**src/rtl/multicycle_controller.sv**
```systemverilog
// Control FSM for the shared-memory multicycle RV32I datapath (LW/SW/R/I/BEQ/JAL).
// Moore controls are registered from the next state; only ready/zero-gated strobes are combinational.
module multicycle_controller #(
    parameter int unsigned MEM_WAIT_EN = 1
) (
    input  logic       i_clk,
    input  logic       i_rst,
    input  logic [6:0] i_opcode,
    input  logic       i_zero,
    input  logic       i_mem_ready,
    output logic       o_mem_req,
    output logic       o_mem_write,
    output logic       o_adr_src,
    output logic       o_ir_write,
    output logic       o_pc_write,
    output logic       o_reg_write,
    output logic [1:0] o_alu_src_a,
    output logic [1:0] o_alu_src_b,
    output logic [1:0] o_alu_op,
    output logic [1:0] o_result_src,
    output logic [1:0] o_imm_src,
    output logic       o_illegal,
    output logic [3:0] o_state
);

    localparam logic [6:0] OP_LW  = 7'b0000011;
    localparam logic [6:0] OP_SW  = 7'b0100011;
    localparam logic [6:0] OP_R   = 7'b0110011;
    localparam logic [6:0] OP_I   = 7'b0010011;
    localparam logic [6:0] OP_JAL = 7'b1101111;
    localparam logic [6:0] OP_BEQ = 7'b1100011;

    typedef enum logic [3:0] {
        S_FETCH    = 4'd0,
        S_DECODE   = 4'd1,
        S_MEMADR   = 4'd2,
        S_MEMREAD  = 4'd3,
        S_MEMWB    = 4'd4,
        S_MEMWRITE = 4'd5,
        S_EXECR    = 4'd6,
        S_ALUWB    = 4'd7,
        S_EXECI    = 4'd8,
        S_JAL      = 4'd9,
        S_BEQ      = 4'd10
    } state_e;

    typedef struct packed {
        logic       mem_req;
        logic       mem_write;
        logic       adr_src;
        logic       reg_write;
        logic [1:0] alu_src_a;
        logic [1:0] alu_src_b;
        logic [1:0] alu_op;
        logic [1:0] result_src;
    } moore_t;

    function automatic moore_t moore_of(input state_e s);
        moore_t m;
        m = '0;
        case (s)
            S_FETCH:    begin m.mem_req = 1'b1; m.alu_src_b = 2'b10; m.result_src = 2'b10; end
            S_DECODE:   begin m.alu_src_a = 2'b01; m.alu_src_b = 2'b01; end
            S_MEMADR:   begin m.alu_src_a = 2'b10; m.alu_src_b = 2'b01; end
            S_MEMREAD:  begin m.mem_req = 1'b1; m.adr_src = 1'b1; end
            S_MEMWB:    begin m.result_src = 2'b01; m.reg_write = 1'b1; end
            S_MEMWRITE: begin m.mem_req = 1'b1; m.adr_src = 1'b1; m.mem_write = 1'b1; end
            S_EXECR:    begin m.alu_src_a = 2'b10; m.alu_op = 2'b10; end
            S_EXECI:    begin m.alu_src_a = 2'b10; m.alu_src_b = 2'b01; m.alu_op = 2'b10; end
            S_ALUWB:    begin m.reg_write = 1'b1; end
            S_JAL:      begin m.alu_src_a = 2'b01; m.alu_src_b = 2'b10; end
            S_BEQ:      begin m.alu_src_a = 2'b10; m.alu_op = 2'b01; end
            default:    ;
        endcase
        return m;
    endfunction

    state_e state_q, state_d;
    moore_t moore_q, moore_d;
    logic   mem_rdy;
    logic   op_known;

    assign mem_rdy = (MEM_WAIT_EN == 0) ? 1'b1 : i_mem_ready;

    always_comb begin
        op_known = 1'b0;
        case (i_opcode)
            OP_LW, OP_SW, OP_R, OP_I, OP_JAL, OP_BEQ: op_known = 1'b1;
            default:                                  op_known = 1'b0;
        endcase
    end

    always_comb begin
        state_d = S_FETCH;
        case (state_q)
            S_FETCH:    state_d = mem_rdy ? S_DECODE : S_FETCH;
            S_DECODE: begin
                case (i_opcode)
                    OP_LW, OP_SW: state_d = S_MEMADR;
                    OP_R:         state_d = S_EXECR;
                    OP_I:         state_d = S_EXECI;
                    OP_JAL:       state_d = S_JAL;
                    OP_BEQ:       state_d = S_BEQ;
                    default:      state_d = S_FETCH;
                endcase
            end
            S_MEMADR:   state_d = (i_opcode == OP_LW) ? S_MEMREAD : S_MEMWRITE;
            S_MEMREAD:  state_d = mem_rdy ? S_MEMWB : S_MEMREAD;
            S_MEMWB:    state_d = S_FETCH;
            S_MEMWRITE: state_d = mem_rdy ? S_FETCH : S_MEMWRITE;
            S_EXECR:    state_d = S_ALUWB;
            S_EXECI:    state_d = S_ALUWB;
            S_ALUWB:    state_d = S_FETCH;
            S_JAL:      state_d = S_ALUWB;
            S_BEQ:      state_d = S_FETCH;
            default:    state_d = S_FETCH;
        endcase
        moore_d = moore_of(state_d);
    end

    // Controls are precomputed from the next state so they stay aligned with state_q.
    always_ff @(posedge i_clk) begin
        if (i_rst) begin
            state_q <= S_FETCH;
            moore_q <= moore_of(S_FETCH);
        end else begin
            state_q <= state_d;
            moore_q <= moore_d;
        end
    end

    always_comb begin
        o_mem_req    = moore_q.mem_req;
        o_mem_write  = moore_q.mem_write;
        o_adr_src    = moore_q.adr_src;
        o_reg_write  = moore_q.reg_write;
        o_alu_src_a  = moore_q.alu_src_a;
        o_alu_src_b  = moore_q.alu_src_b;
        o_alu_op     = moore_q.alu_op;
        o_result_src = moore_q.result_src;
        o_ir_write   = (state_q == S_FETCH) && mem_rdy;
        o_pc_write   = ((state_q == S_FETCH) && mem_rdy) || (state_q == S_JAL) ||
                       ((state_q == S_BEQ) && i_zero);
        o_illegal    = (state_q == S_DECODE) && !op_known;
        case (i_opcode)
            OP_SW:   o_imm_src = 2'b01;
            OP_BEQ:  o_imm_src = 2'b10;
            OP_JAL:  o_imm_src = 2'b11;
            default: o_imm_src = 2'b00;
        endcase
        if (i_rst) begin
            o_mem_req    = 1'b0;
            o_mem_write  = 1'b0;
            o_adr_src    = 1'b0;
            o_reg_write  = 1'b0;
            o_alu_src_a  = '0;
            o_alu_src_b  = '0;
            o_alu_op     = '0;
            o_result_src = '0;
            o_ir_write   = 1'b0;
            o_pc_write   = 1'b0;
            o_illegal    = 1'b0;
            o_imm_src    = '0;
        end
    end

    assign o_state = state_q;

endmodule

```
**config.mk**
```make
export PLATFORM = asap7
export DESIGN_NAME = multicycle_controller
export DESIGN_NICKNAME = d
export VERILOG_FILES = /design/src/rtl/multicycle_controller.sv
export SDC_FILE = /design/constraint.sdc
export NUM_CORES = 1
export LEC_CHECK = 0
export ABC_AREA = 1
export BUFFER_PORTS_ARGS = -buffer_cell BUFx4_ASAP7_75t_R
export CORE_MARGIN = 1
export CORE_UTILIZATION = 45
export CORNER = BC
export CTS_CLUSTER_SIZE = 40
export DETAILED_ROUTE_END_ITERATION = 7
export GPL_ROUTABILITY_DRIVEN = 0
export GPL_TIMING_DRIVEN = 0
export PLACE_DENSITY = 0.73
export SETUP_SLACK_MARGIN = 30.0
export SKIP_CTS_REPAIR_TIMING = 1
export SLEW_MARGIN = 20
export SYNTH_ARGS = -nofsm -noshare
export SYNTH_HDL_FRONTEND = slang
export SYNTH_SLANG_ARGS = --single-unit
```
**constraint.sdc**
```tcl
# times in ps, capacitances in fF
create_clock -name i_clk -period 200 [get_ports i_clk]
set_clock_uncertainty 15 [all_clocks]
set_input_delay 10 -clock i_clk [delete_from_list [all_inputs] [get_ports i_clk]]
set_output_delay 10 -clock i_clk [all_outputs]
set_load 3 [all_outputs]
```
; ---- After elaboration in Yosys (flattened, before gate mapping)
; Cells that the tools add are included.
[word_totals]
mem_count = 0
ram_bits = 0
rom_bits = 0
output_inout_bits = 21
register_bits = 16
latch_bits = 0
input_bits = 11
wordCells = 80
[classes]
n_eq_ne = 24
bitwise_logic = 0
n_addsub = 0
reduce_logical = 19
multipliers = 0
shifts = 0
div_mod_pow = 0
magnitude_cmp = 0
muxes = 28
[ops]
columns = op, n
row1 = $eq 4x3->1 const B, 6
row2 = $eq 4x4->1 const B, 6
row3 = $pmux 4 s6, 1
row4 = $pmux 4 s5, 1
row5 = $eq 4x2->1 const B, 4
row6 = $pmux 2 s2, 4
row7 = $eq 7x6->1 const B, 2
row8 = $eq 7x7->1 const B, 2
row9 = $mux 1, 13
row10 = $reduce_or 2->1, 6
row11 = $mux 2, 5
row12 = $mux 3, 3
row13 = $reduce_or 3->1, 3
row14 = $eq 4x1->1 const B, 2
row15 = $logic_not 4->1, 2
row16 = $eq 7x2->1 const B, 1
row17 = $eq 7x5->1 const B, 1
row18 = $pmux 2 s3, 1
row19 = $reduce_or 6->1, 1
row20 = $reduce_or 4->1, 1
row21 = $logic_and 1x1->1, 3
row22 = $logic_or 1x1->1, 2
row23 = $logic_not 1->1, 1

; ---- Depth between registers and ports, before layout
; Gate-level depths: netlist of the first run.
[logic_depth]
ltp_word = 7
depth_mapped = 12
ltp_nobuf = 11

; ---- Worst setup path before layout of the first run
; No wires, ideal clock.
[synth_path]
kind = reg-to-reg
startpoint = register state_q[3] (netlist: o_state[3])
endpoint = register moore_q[7] (netlist bit)
path_buffers = 0
period_less_slack_ps = 216.3
setup_slack_ps = -16.3
t_arrival_ps = 185.9
required_time_ps = 169.6
setup_ps = 15.4
stages_incl_launch_ff = 10
path_cell_list = DFFHQNx1 -> NAND2x2 -> NOR2x2 -> NAND2x2 -> INVx2 -> NAND2x2 -> NAND3x2 -> NOR2x1 -> NOR2x1 -> NOR2x2
[synth_via]
elab_chain_cells = 6
elab_cells_between_ends = 19
classes_between = 13 x eq/ne / 2 x mux / 4 x reduce/logical
[synth_rtl]
columns = item, line_no
row1 = "start, declared", 78  ; state_e state_q, state_d;
row2 = "start signal, assigned", 127  ; state_q <= state_d;
row3 = $eq 4x4->1 or $eq 4x3->1 (tied branches), 95  ; case (state_q)
row4 = $reduce_or 3->1 (no source line), -
row5 = $pmux 4 s6 *, 95
row6 = $eq 4x4->1 (tied with other cells), 61  ; case (s)
row7 = $reduce_or 4->1 (no source line) or $reduce_or 2->1 (tied branches), -
row8 = $pmux 2 s2 *, 61
row9 = "end signal, assigned", 125  ; moore_q <= moore_of(S_FETCH);
row10 = "end signal, assigned", 128  ; moore_q <= moore_d;
row11 = "end, declared", 79  ; moore_t moore_q, moore_d;
; Every way passes the cells marked *; elsewhere a longest branch is shown, timed or not.
; A chain may end at the register's enable or synchronous reset.

; ---- Worst setup path in the final report of the first run
; Same ends and word-level chain as after synthesis.

==> results of run 1 <==
==> placed cells by master (no fill, tap or decap), drive strengths merged <==
cell type / netlist / routed
INV: 22 / 22
AO21: 2 / 2
AOI22: 1 / 1
NAND2: 17 / 17
OAI22: 1 / 1
AOI21: 6 / 6
OA21: 3 / 3
NOR2: 40 / 40
MAJ: 1 / 1
AND3: 6 / 6
AOI211: 2 / 2
OAI21: 9 / 9
NAND3: 5 / 5
AND2: 8 / 8
AND4: 1 / 1
BUF: 5 / 56
DFFHQN: 16 / 16
NOR3: 1 / 1
==> synthesized netlist by cell type <==
| cell type | count |
|---|---|
| BUFx12f | 1 |
| INVx8 | 1 |
| AND3x1 | 5 |
| NOR2x1 | 32 |
| INVx4 | 1 |
| AND3x4 | 1 |
| AOI211x1 | 2 |
| BUFx2 | 2 |
| INVx3 | 2 |
| INVx1 | 16 |
| AO21x1 | 2 |
| OAI22x1 | 1 |
| NOR3x1 | 1 |
| NAND2x2 | 7 |
| DFFHQNx1 | 16 |
| BUFx6f | 1 |
| NOR2x2 | 8 |
| AOI21x1 | 6 |
| AOI22x1 | 1 |
| INVx2 | 1 |
| BUFx3 | 1 |
| MAJx2 | 1 |
| OA21x2 | 3 |
| AND2x2 | 7 |
| NAND2x1 | 10 |
| NAND3x2 | 1 |
| AND2x4 | 1 |
| INVx5 | 1 |
| NAND3x1 | 4 |
| AND4x1 | 1 |
| OAI21x1 | 9 |
==> area by class of cell <==
class | count | area (um^2) | share of cell area (%)
Multi-Input combinational cell | 103 | 11.7 | 47.5
Sequential cell | 16 | 4.69 | 19.1
Timing Repair Buffer | 47 | 4.64 | 18.8
Tap cell | 46 | 1.34 | 5.45
Inverter | 22 | 1.25 | 5.10
Buffer | 5 | 0.642 | 2.61
Clock buffer | 4 | 0.335 | 1.36
==> critical path: cells and delay by family, from the launching register on <==
| kind | cells | cell delay (ps) |
|---|---|---|
| buffers and inverters | 2 | 27 |
| and+or+nand+nor | 7 | 82 |
| DFF | 1 | 54 |
| AOI/OAI and AO/OA | 2 | 35 |
==> metal layers <==
layer  up-vias  global-route usage, %  wire length, um
M7           -                      0                0
M6           0                      0                0
M5           0                   2.43               15
M4          18                   1.77               26
M3          52                   12.6              166
M2         629                   11.3              102
M1         554                      -                -
==> final timing paths <==
kind	slack (ps)	start	cells after the start	to
max	-15	o_state[3]$_SDFF_PP0_	11	moore_q[7]$_SDFF_PP0_
min	-0.02	i_rst	4	moore_q[7]$_SDFF_PP0_
max reg2reg	-15	o_state[3]$_SDFF_PP0_	11	moore_q[7]$_SDFF_PP0_
min reg2reg	63	o_state[0]$_SDFF_PP0_	5	moore_q[4]$_SDFF_PP0_
==> sequential cells by signal (all words and copies together), names as in the netlist <==
register,cells
moore_q,12
o_state,4
==> power by group <==
part	switching, mW	internal (mW)
clock	0.0376	0.0323
sequential	0.00150	0.123
combinational	0.0385	0.0318
total	0.0776	0.187
==> kinds of logic (layout without fill, tap and decap cells) <==
group	count (synthesis)	after routing	share of synthesized area (%)
and+or+nand+nor	78	78	47.0
adders and majority gates	1	1	0.729
DFF	16	16	25.9
buffers and inverters	27	78	10.4
AOI/OAI and AO/OA	24	24	16.0
==> through the flow <==
| stage | hold slack, ps | total power [mW] | utilization (%) | cells |
|---|---|---|---|---|
| final | -0.0164 | 0.265 | 63.2 | 243 |
| after detailed placement | 11.0 | 0.195 | 58.0 | 222 |
| after CTS | -25.3 | 0.260 | 58.8 | 226 |
| after global placement | 10.8 | 0.194 | 58.0 | 222 |
| after floorplan | -8.89 | 0.175 | - | 146 |
| after global routing | 2.29 | 0.272 | 63.2 | 243 |
==> results.md, run 1 <==
* IO Port Bufs at 30
* TritonCTS clock tree: done
* First DRT Iteration DRCs at 1
* Synth Area per Inst at 0.123 um^2
* Sum Neg Setup Slack at -106 ps
* Core outline area at 38.9 um^2
* Total gr overflow at 0
* CTS Buf Count at 3
* Critical path's largest stage delay at 54 ps
* Max_cap viols at 0
* Failing checks: hold timing, setup timing
* ANT cells at 0
* Die width at 8.33 um
* WP data arrival at 234 ps
* Pre-CTS setup slack at -21.4 ps
* Sink Count at 16
* Synthesized area at 18.0 um^2
* Fin. Hold Viols at 1
* Clock transition at path regs at 20 ps
* Slew Limit Fails at 0
* Final net count at 209
* Power Dens Cells at 10800 nW/um^2
* Vias at 1253
* Routed WL per cell at 1.28 um
* Fin crit period at 215 ps
* Normalized max-slew margin at 83.5%
* Library cells used by synthesis at 31
* Num ports at 32
* Vias in the first global route at 1231
* DRC Markers at 0
* Worst Hold Margin at -0.0164 ps
* #FFs+latches synth at 16
* Startpoint Class: flip-flop
* Via-to-Cell Ratio at 5.16
* RSZ-0062 raised after global routing: yes
* Starting density of the core at 46.3%
* Register area share after synthesis at 25.9%
* Syn. warnings at 1
* Area contributors post-synth: DFFHQNx1 26%, NOR2x1 16%, NOR2x2 6.5%, OAI21x1 5.8%, NAND2x2 5.7%
* Mapped Cells at 146
* Run status: complete, but fails checks
* Worst-Skew Late Latency at 32 ps
* Crit-path max FO at 4
* Syn-to-layout area delta at 36.6%
* Design area at 24.6 um^2
* WP data required at 218 ps
* DR pass1 iterations at 2
* First-pass GRT wire length at 517 um
* Root buffer cell: BUFx2
* Die area at 69.3 um^2
* Post-synth top area cell: DFFHQNx1
* Max Fclk at 4.64 GHz
* Pin count of the biggest net entering global routing at 11
* Synth top area share at 25.9%
* Final setup margin at -15.5 ps
* Clk buf depth at 2
* FP Rows at 23
* Pleak at 17.7 nW
* Placed inst area at 22.6 um^2
* Worst Hold Class: in -> reg
* Final ANT Viol Nets at 0
* Critical path cell sequence: BUFx6f, INVx5, NAND2x2, OAI22x1, NOR2x2, NAND2x2, NOR2x2, NAND2x2, NOR2x1, OAI21x1, NOR2x2
* Final HPWL DP at 272 um
* Final Cycle Share at 108%
* Share of layout cells above drive strength 1 at 49.2%
* Worst Tran Pin Value at 52.7 ps
* FILL cells at 197
* Die height at 8.33 um
* All-layer global routing usage at 5.82%
* Slowest cell on crit path: DFFHQNx2
* Syn Nets at 157
* Peak supply drop at 2950 uV
* Setup Viol. Count Final at 11
* Crit path kind: reg -> reg
* Critical Path End Type: flip-flop
* Total Wirelength at 311 um
* # H-tree levels at 1
No activity file was read; power rests on OpenSTA's default activity.
==> inputs of run 2 (changes only) <==
==> constraint.sdc (replaced) <==
# times in ps, capacitances in fF
create_clock -name i_clk -period 190 [get_ports i_clk]
set_clock_uncertainty 15 [all_clocks]
set_input_delay 9.5 -clock i_clk [delete_from_list [all_inputs] [get_ports i_clk]]
set_output_delay 9.5 -clock i_clk [all_outputs]
set_load 3 [all_outputs]
==> run 2 against run 1 <==
  * The run ends with setup timing unresolved
  * Total power up 7.1%
  * Utilization grew 0.22 points
  * Register-to-register slack got worse by 4 ps
  * Design area up 0.36%
  * Critical path depth shrank 2
  * Critical path type unchanged
  * Largest power group unchanged
==> results.md, run 2 (synthesis gave the netlist of run 1 again) <==
* CTS Buf Count at 3 (unchanged)
* Share of layout cells above drive strength 1 at 49.7% (was 49.2%)
* Max Fclk at 4.78 GHz (was 4.64 GHz)
* Run status: complete, but fails checks (unchanged)
* Clk buf depth at 2 (unchanged)
* DR pass1 iterations at 2 (unchanged)
* Critical Path Source: o_state[3]$_SDFF_PP0_ (unchanged)
* Total Wirelength at 319 um (was 311 um)
* Critical Path End Type: flip-flop (unchanged)
* Design area at 24.7 um^2 (was 24.6 um^2)
* Most flops, register: moore_q (unchanged)
* Vias in the first global route at 1182 (was 1231)
* Worst-Skew Late Latency at 32 ps (about the same)
* Final HPWL DP at 274 um (was 272 um)
* Num ports at 32 (unchanged)
* Fin crit period at 209 ps (was 215 ps)
* Reg-to-Reg Start: o_state[3]$_SDFF_PP0_ (unchanged)
* Pin count of the biggest net entering global routing at 11 (unchanged)
* Pleak at 17.4 nW (was 17.7 nW)
* Final net count at 209 (unchanged)
* ANT cells at 0 (unchanged)
* Worst Hold Margin at 0.242 ps (was -0.0164 ps)
* Depth of the worst hold-timing path at 3 (was 4)
* Worst Hold Class: in -> reg (unchanged)
* M2 WL at 106 um (was 102 um)
* Starting density of the core at 46.3% (unchanged)
* Clock transition at path regs at 21 ps (was 20 ps)
* Normalized max-slew margin at 82.5% (was 83.5%)
* FILL cells at 201 (was 197)
* Placed cells at 222 (unchanged)
* Final ANT Viol Nets at 0 (unchanged)
* Sink Count at 16 (unchanged)
* # H-tree levels at 1 (unchanged)
* M3 routed WL at 172 um (was 166 um)
* WP data required at 199 ps (was 218 ps)
* Startpoint Class: flip-flop (unchanged)
* Crit-path max FO at 5 (was 4)
* Final Cycle Share at 110% (was 108%)
* Max_cap viols at 0 (unchanged)
* Failing checks: setup timing (was hold timing, setup timing)
* DRC Markers at 0 (unchanged)
* Multi-input gate area at 11.8 um^2 (was 11.7 um^2)
* R2R Setup Slk at -19 ps (was -15 ps)
* Number of flip-flops in the largest register at 12 (unchanged)
* Fin. Hold Viols at 0 (was 1)
* Peak supply drop at 2920 uV (was 2950 uV)
* M4 WL at 25 um (was 26 um)
* Total gr overflow at 0 (unchanged)
* Reg2reg end: moore_q[4]$_SDFF_PP0_ (was moore_q[7]$_SDFF_PP0_)
* R2r worst-path depth at 9 (was 11)
* Syn-to-layout area delta at 37.1% (was 36.6%)
* Crit-path leading delay family: simple AND/OR/NAND/NOR gates (unchanged)
* Hold Path Sink: o_state[1]$_SDFF_PP0_ (was moore_q[7]$_SDFF_PP0_)
* Die height at 8.33 um (unchanged)
* RSZ-0062 raised after global routing: yes (unchanged)
* Final setup margin at -19.4 ps (was -15.5 ps)
* All-layer global routing usage at 5.89% (was 5.82%)
* Root buffer cell: BUFx2 (unchanged)
* Pre-CTS setup slack at -32.2 ps (was -21.4 ps)
* Final instance count without filler cells at 243 (unchanged)
* Slew Limit Fails at 0 (unchanged)
* Worst hold start: i_rst (unchanged)
* IO Port Bufs at 30 (unchanged)
* WP data arrival at 218 ps (was 234 ps)
* FF+latch area at 4.69 um^2 (unchanged)
* Die width at 8.33 um (unchanged)
* Worst Path Buf+Inv at 0 (was 2)
* Most used cell, CP: NAND2x2
* Core outline area at 38.9 um^2 (unchanged)
* Routed WL per cell at 1.31 um (was 1.28 um)
* FP Rows at 23 (unchanged)
* TritonCTS clock tree: done (unchanged)
* First-pass GRT wire length at 516 um (was 517 um)
* Slowest cell on crit path: DFFHQNx2 (unchanged)
* Setup Viol. Count Final at 13 (was 11)
* Power Dens Cells at 11500 nW/um^2 (was 10800 nW/um^2)
* Worst Tran Pin Value at 56.2 ps (was 52.7 ps)
* Via-to-Cell Ratio at 5.21 (was 5.16)
* Vias at 1267 (was 1253)
* First DRT Iteration DRCs at 3 (was 1)
* Crit path kind: reg -> reg (unchanged)
* Critical path cell sequence: NAND2x2, NOR2x2, NAND2x2, OAI21x1, AOI21x1, NAND2x2, NOR2x1, NOR2x1, AOI21x1 (was BUFx6f, INVx5, NAND2x2, OAI22x1, NOR2x2, NAND2x2, NOR2x2, NAND2x2, NOR2x1, OAI21x1, NOR2x2)
* Commonest non-fill, non-tap cell in the layout: NOR2x1
* Critical path's largest stage delay at 58 ps (was 54 ps)
* Die area at 69.3 um^2 (unchanged)
* Commonest non-fill, non-tap cells in the layout: 29 x NOR2x1, 28 x BUFx4, 16 x INVx1 (was 30 x NOR2x1, 30 x BUFx4, 16 x INVx1)
* Placed inst area at 22.6 um^2 (about the same)
==> run 2: layer usage <==
layer	track usage, %	share of wire (%)	vias to the layer above
M4	1.59	7.8	17
M6	0	0	0
M1	-	-	554
M2	11.4	33	642
M7	0	0	-
M5	2.69	4.7	0
M3	12.9	54	54
==> run 2: worst max-delay path by stage <==
stage                                  endpoint  slack (ps)  cells past startpoint
after detailed placement  moore_q[7]$_SDFF_PP0_         -32                      9
after floorplan           moore_q[7]$_SDFF_PP0_         -19                      9
after CTS                 moore_q[4]$_SDFF_PP0_         -32                      9
after global routing      moore_q[4]$_SDFF_PP0_         -28                      9
after global placement    moore_q[7]$_SDFF_PP0_         -32                      9
final                     moore_q[4]$_SDFF_PP0_         -19                      9
==> run 2: tightest hold or removal path, stage by stage <==
cell    delay [ps]
BUFx4           15
BUFx2           24
NOR2x1          12
==> run 2: layout make-up <==
cell class              instances  area share, %
plain buffers                   5           2.60
repair buffers                 47           18.9
inverters                      22           5.02
multi-input cells             103           47.7
well taps                      46           5.43
clock buffers                   4           1.36
flip-flops and latches         16           19.0
==> run 2: report_power, final <==
group	internal (mW)	switching (mW)
logic	0.0365	0.0415
registers	0.130	0.00163
clock network	0.0340	0.0405
total	0.200	0.0836
==> run 2: stage by stage <==
| stage | setup TNS [ps] | total power [mW] | util [%] |
|---|---|---|---|
| final | -182 | 0.284 | 63.5 |
| after global routing | -277 | 0.291 | 63.5 |
| after CTS | -278 | 0.276 | 58.9 |
| after detailed placement | -241 | 0.206 | 58.0 |
| after global placement | -236 | 0.205 | 58.0 |
| after floorplan | -124 | 0.185 | - |
